**src/rtl/bcd_event_counter.sv**
```systemverilog
// Multi-channel push-button event counter: per-channel sync, debounce and edge
// detect feeding N_DIGITS-digit BCD counters with overflow policy and snapshot.
module bcd_event_counter #(
  parameter int N_CH            = 4,
  parameter int N_DIGITS        = 4,
  parameter int DEBOUNCE_CYCLES = 4,
  parameter int SAT_MODE        = 0
) (
  input  logic                     clk,
  input  logic                     reset,
  input  logic                     enable,
  input  logic                     clear,
  input  logic                     snap,
  input  logic [N_CH-1:0]          button,
  output logic [N_CH*N_DIGITS*4-1:0] digits,
  output logic [N_CH*N_DIGITS*4-1:0] snap_digits,
  output logic [N_CH-1:0]          overflow,
  output logic [N_CH-1:0]          event_pulse
);

  localparam int W = N_DIGITS * 4;

  logic [N_CH-1:0] sync1;
  logic [N_CH-1:0] sync2;
  logic [N_CH-1:0] stable;
  logic [N_CH-1:0] stable_d;
  logic [N_CH-1:0] rise;
  logic [N_CH-1:0] inc;
  logic [N_CH-1:0] all_nines;
  logic [W-1:0]    next_count [N_CH];

  always_ff @(posedge clk or negedge reset) begin
    if (!reset) begin
      sync1 <= '0;
      sync2 <= '0;
    end else begin
      sync1 <= button;
      sync2 <= sync1;
    end
  end

  generate
    if (DEBOUNCE_CYCLES == 0) begin : g_no_db
      always_ff @(posedge clk or negedge reset) begin
        if (!reset) stable <= '0;
        else        stable <= sync2;
      end
    end else begin : g_db
      localparam int CW = $clog2(DEBOUNCE_CYCLES + 1);
      localparam logic [CW-1:0] LAST = CW'(DEBOUNCE_CYCLES - 1);
      logic [CW-1:0] db_cnt [N_CH];

      // A channel's level only moves once s2 has disagreed for the full window.
      always_ff @(posedge clk or negedge reset) begin
        if (!reset) begin
          stable <= '0;
          for (int i = 0; i < N_CH; i++) db_cnt[i] <= '0;
        end else begin
          for (int i = 0; i < N_CH; i++) begin
            if (sync2[i] == stable[i]) begin
              db_cnt[i] <= '0;
            end else if (db_cnt[i] == LAST) begin
              stable[i] <= sync2[i];
              db_cnt[i] <= '0;
            end else begin
              db_cnt[i] <= db_cnt[i] + 1'b1;
            end
          end
        end
      end
    end
  endgenerate

  always_ff @(posedge clk or negedge reset) begin
    if (!reset) stable_d <= '0;
    else        stable_d <= stable;
  end

  assign rise = stable & ~stable_d;
  assign inc  = rise & {N_CH{enable}};

  // Ripple-carry BCD increment; a carry out of the top digit marks overflow.
  always_comb begin
    logic       carry;
    logic [3:0] d;
    carry     = 1'b0;
    d         = 4'd0;
    all_nines = '0;
    for (int i = 0; i < N_CH; i++) begin
      next_count[i] = '0;
      carry = 1'b1;
      for (int k = 0; k < N_DIGITS; k++) begin
        d = digits[i*W + k*4 +: 4];
        if (carry) begin
          if (d == 4'd9) begin
            d = 4'd0;
          end else begin
            d     = d + 4'd1;
            carry = 1'b0;
          end
        end
        next_count[i][k*4 +: 4] = d;
      end
      all_nines[i] = carry;
    end
  end

  always_ff @(posedge clk or negedge reset) begin
    if (!reset) begin
      digits      <= '0;
      overflow    <= '0;
      event_pulse <= '0;
    end else begin
      for (int i = 0; i < N_CH; i++) begin
        if (clear) begin
          digits[i*W +: W] <= '0;
          overflow[i]      <= 1'b0;
          event_pulse[i]   <= 1'b0;
        end else if (inc[i]) begin
          event_pulse[i] <= 1'b1;
          if (all_nines[i]) overflow[i] <= 1'b1;
          // Saturating channels hold all-9s; wrapping ones take the zeroed sum.
          if (!(all_nines[i] && (SAT_MODE != 0))) digits[i*W +: W] <= next_count[i];
        end else begin
          event_pulse[i] <= 1'b0;
        end
      end
    end
  end

  always_ff @(posedge clk or negedge reset) begin
    if (!reset)    snap_digits <= '0;
    else if (snap) snap_digits <= digits;
  end

endmodule

```
**config.mk**
```make
export PLATFORM = asap7
export DESIGN_NAME = bcd_event_counter
export DESIGN_NICKNAME = d
export VERILOG_FILES = /design/src/rtl/bcd_event_counter.sv
export SDC_FILE = /design/constraint.sdc
export NUM_CORES = 1
export LEC_CHECK = 0
export ABC_AREA = 1
export BUFFER_PORTS_ARGS = -buffer_cell BUFx2_ASAP7_75t_R
export CAP_MARGIN = 20
export CORE_UTILIZATION = 63
export CORNER = BC
export DETAILED_ROUTE_END_ITERATION = 7
export PLACE_DENSITY = 0.88
export REMOVE_ABC_BUFFERS = 1
export SKIP_LAST_GASP = 1
export SYNTH_ARGS = -nofsm -noshare
export SYNTH_HDL_FRONTEND = slang
export SYNTH_SLANG_ARGS = --single-unit
```
**constraint.sdc**
```tcl
# times in ps, capacitances in fF
create_clock -name clk -period 382 [get_ports clk]
set_clock_uncertainty 15 [all_clocks]
set_input_delay 19.1 -clock clk [delete_from_list [all_inputs] [get_ports clk]]
set_output_delay 19.1 -clock clk [all_outputs]
set_load 1 [all_outputs]
```
==> results.md <==
- Max stage delay cell, worst path: OAI21x1
- Die W: 16.2 µm
- Seq/Total Area, Yosys: roughly half
- Crit path kind: primary input to register
- First-pass GRT wire length: about 3800 µm
- Status: completed
- Most used cell, CP: BUFx2
- Final setup viols: 0
- Layout cell share with drive strength beyond 1: between 20% and 30%
- Number of fill cells: 1000
- TNS Setup: 0 ps
- Buffers on Ports: ~140
- Max FO, Critical Path: 31
- Crit path DAT: roughly 270 ps
- Clock tree root driver cell: BUFx4
- Worst Path Required: just over 400 ps
- CP peak stage delay: ~66 ps
- FF/Latch Area: between 60 and 70 µm²
- Worst hold path class: primary input to async pin
- Clock sink count: around 160
- Number of warnings issued by yosys: 1
- Detailed Place HPWL: 1670 µm
- DR pass1 iterations: 4
- Area grow syn2layout: 20.7%
- FF+latch count, synth: about 160
- Psw: roughly 0.52 mW
- Clock share of power: approximately 38%
- Num ports: ~150
- Max frequency: 4.16 GHz
- Initial detailed-routing violation count: roughly 180
- Async set-or-reset flop fraction in the synthesized netlist: 100%
- CTS tree: built
- Die Span Y: 16.2 µm
- Ranking of synthesized cells by area: DFFASRHQNx1, NOR2x1, AO21x1, NAND2x1, OAI21x1
- Tot GR Track Use: 10.9%
- Post-route DRC: 0
- Fin crit period: between 200 and 250 ps
- Critical path, cell by cell: BUFx2 > BUFx2 > BUFx2 > INVx3 > OAI21x1 > NAND2x2 > NAND2x1 > OAI21x1
- M2 wire length: around 750 µm
- Post-Syn Instances: approximately 900
- Post-route ant nets: 0
- Post-synth top area cell: DFFASRHQNx1
- Routed M3 length: 1190 µm
- Routed len/inst: between 1.5 and 2 µm
- DR vias/cell: roughly 6.3
- Die ar.: around 260 µm²
- MaxCap Viol Count: 0
- Pwr/cell area: a little under 10000 mW/mm²
- Final Instance Area: between 150 and 200 µm²
- Share of power burned in registers: approximately two fifths
- Startpoint Class: primary input
- Final period util: a little over three fifths
- Core Box Area: a little under 200 µm²
- Setup WS pre-CTS: a little over 90 ps
- Clock transition at the registers of the reported paths: ~12 ps
- Yosys top cell area share: approximately 50%
- Number of global-route vias before repair: roughly 8000
- Num CTS Buffers: 17
- Placed cell area: approximately 150 µm²
- Sw Ratio: 34.7%
- Ys flop type: DFFASRHQNx1
- Tot Pwr: about 1.5 mW
- Pleak: between 70 and 80 nW
- Top delay family on crit path: buffers and inverters
- Count leader, synth: DFFASRHQNx1
- NumNets Final: between 1000 and 1500
- CP Capture Type: register
- M4 wire length: roughly 260 µm
- H-tree level count: 4
- Area of the multi-input gates: 53.9 µm²
- Slew HR: 38.8%
- Clock Latency Late Sink: ~63 ps
- Most frequent cells after synthesis: DFFASRHQNx1, NOR2x1, INVx1, AO21x1, NAND2x1
- Longest Clk Path Bufs: 2
- Total gr overflow: 0
- Slew Limit Fails: 0
- Vias: roughly 8600
- Final hold violation count: 0
- N_diodes: 0
- Netlist cell types: 29
- Syn Area/Cell: about 0.14 µm²
- Largest net degree at the start of global routing: 58
- Drt total wl: 2270 µm
- RSZ-0062 raised after global routing: no
- Worst slew pin tran: 196 ps
- Worst path bufs/invs: 4
- Mapped cell area: 127 µm²
- RePlAce Congestion: approximately 0.57
- Initial Utilization: between 60% and 70%
- Peak VDD IR: between 0.003 and 0.004 V
- Int Pwr: just under 1 mW
- Gate power share: between 20% and 30%
- Setup ws final: 142 ps
- FP Rows: 52
## final timing paths
check	startpoint	end	slack (ps)	cells after the start
min	reset	snap_digits[27]$_DFFE_PN0P_	0.9	5
min in group clk	snap	snap_digits[21]$_DFFE_PN0P_	1	4
max	clear	digits[8]$_DFFE_PN0P_	142	8
min reg2reg	sync1[2]$_DFF_PN0_	sync2[2]$_DFF_PN0_	16	1
max in group asynchronous	reset	digits[53]$_DFFE_PN0P_	229	7
max reg2reg	digits[0]$_DFFE_PN0P_	digits[8]$_DFFE_PN0P_	153	6
## registers in the layout, indices dropped and copies added, names as in the netlist
register and flops:
stable 4, sync1 4, digits 64, overflow 4, snap_digits 64, stable_d 4
event_pulse 4, sync2 4, g_db.db_cnt 12
## layout by cell type, fill, tap and decap left out, drive strengths merged
cell         n
OA21        12
AND2        15
OR2          3
AOI21       17
INV        181
XNOR2        4
AND3        17
TIEHI      164
DFFASRHQN  164
AO22         6
OR4          6
NAND3       13
XOR2        18
OAI21       66
OAI22        1
NAND2      102
NOR2       155
BUF        213
AO21       102
## worst register-to-register path, delay by kind of cell, from the launching register on
kind,cells,stage delay (ps)
AO/OA/AOI/OAI,2,47
flip-flops,1,62
AND/OR/NAND/NOR,4,89
## cell type report
cell class,instances,area share [%]
sequential,164,40.5
inverter,174,5.43
timing repair buffer,188,9.24
multi-input combinational,537,35.1
tie,164,4.67
tap,104,1.97
clock buffer,25,2.81
clock inverter,7,0.370
## timing repair
item / in CTS / in global routing
gates resized for setup: 0 / 0
endpoints found under the hold margin: 127 / 0
setup buffers: 0 / 0
hold buffers: 36 / 0
## cell families (layout without fill, tap and decap cells)
logic type | count (synthesis) | in the layout | share of synthesized area [%]
and+or+nand+nor | 311 | 311 | 23.2
xor gates and xnor gates | 22 | 22 | 2.77
buffers and inverters | 207 | 394 | 8.82
DFF | 164 | 164 | 48.8
other | 1 | 164 | 0.0344
AOI/OAI and AO/OA | 204 | 204 | 16.3
## per-layer routing
| metal | GRT usage, % | part of all wire [%] |
|---|---|---|
| M7 | 0 | 0 |
| M6 | 0 | 0 |
| M5 | 2.65 | 3.2 |
| M4 | 3.06 | 11 |
| M3 | 23.4 | 52 |
| M2 | 24.0 | 33 |
## power groups by stage
stage | combinational, mW | clock (mW) | sequential, mW
3_3_place_gp | 0.337 | 0 | 0.587
6_report | 0.351 | 0.559 | 0.580
3_5_place_dp | 0.342 | 0 | 0.589
2_1_floorplan | 0.249 | 0 | 0.582
4_1_cts | 0.351 | 0.563 | 0.580
5_1_grt | 0.370 | 0.581 | 0.584
## through the flow
| stage | utilization [%] | instances | hold slack, ps |
|---|---|---|---|
| 6_report | 77.4 | 1363 | 0.935 |
| 5_1_grt | 77.4 | 1363 | 1.34 |
| 4_1_cts | 77.4 | 1363 | 0.247 |
| 3_5_place_dp | 73.6 | 1295 | 5.25 |
| 3_3_place_gp | 73.4 | 1294 | 5.16 |
| 2_1_floorplan | - | 1039 | -12.8 |
(Power assumes the default switching activity.)
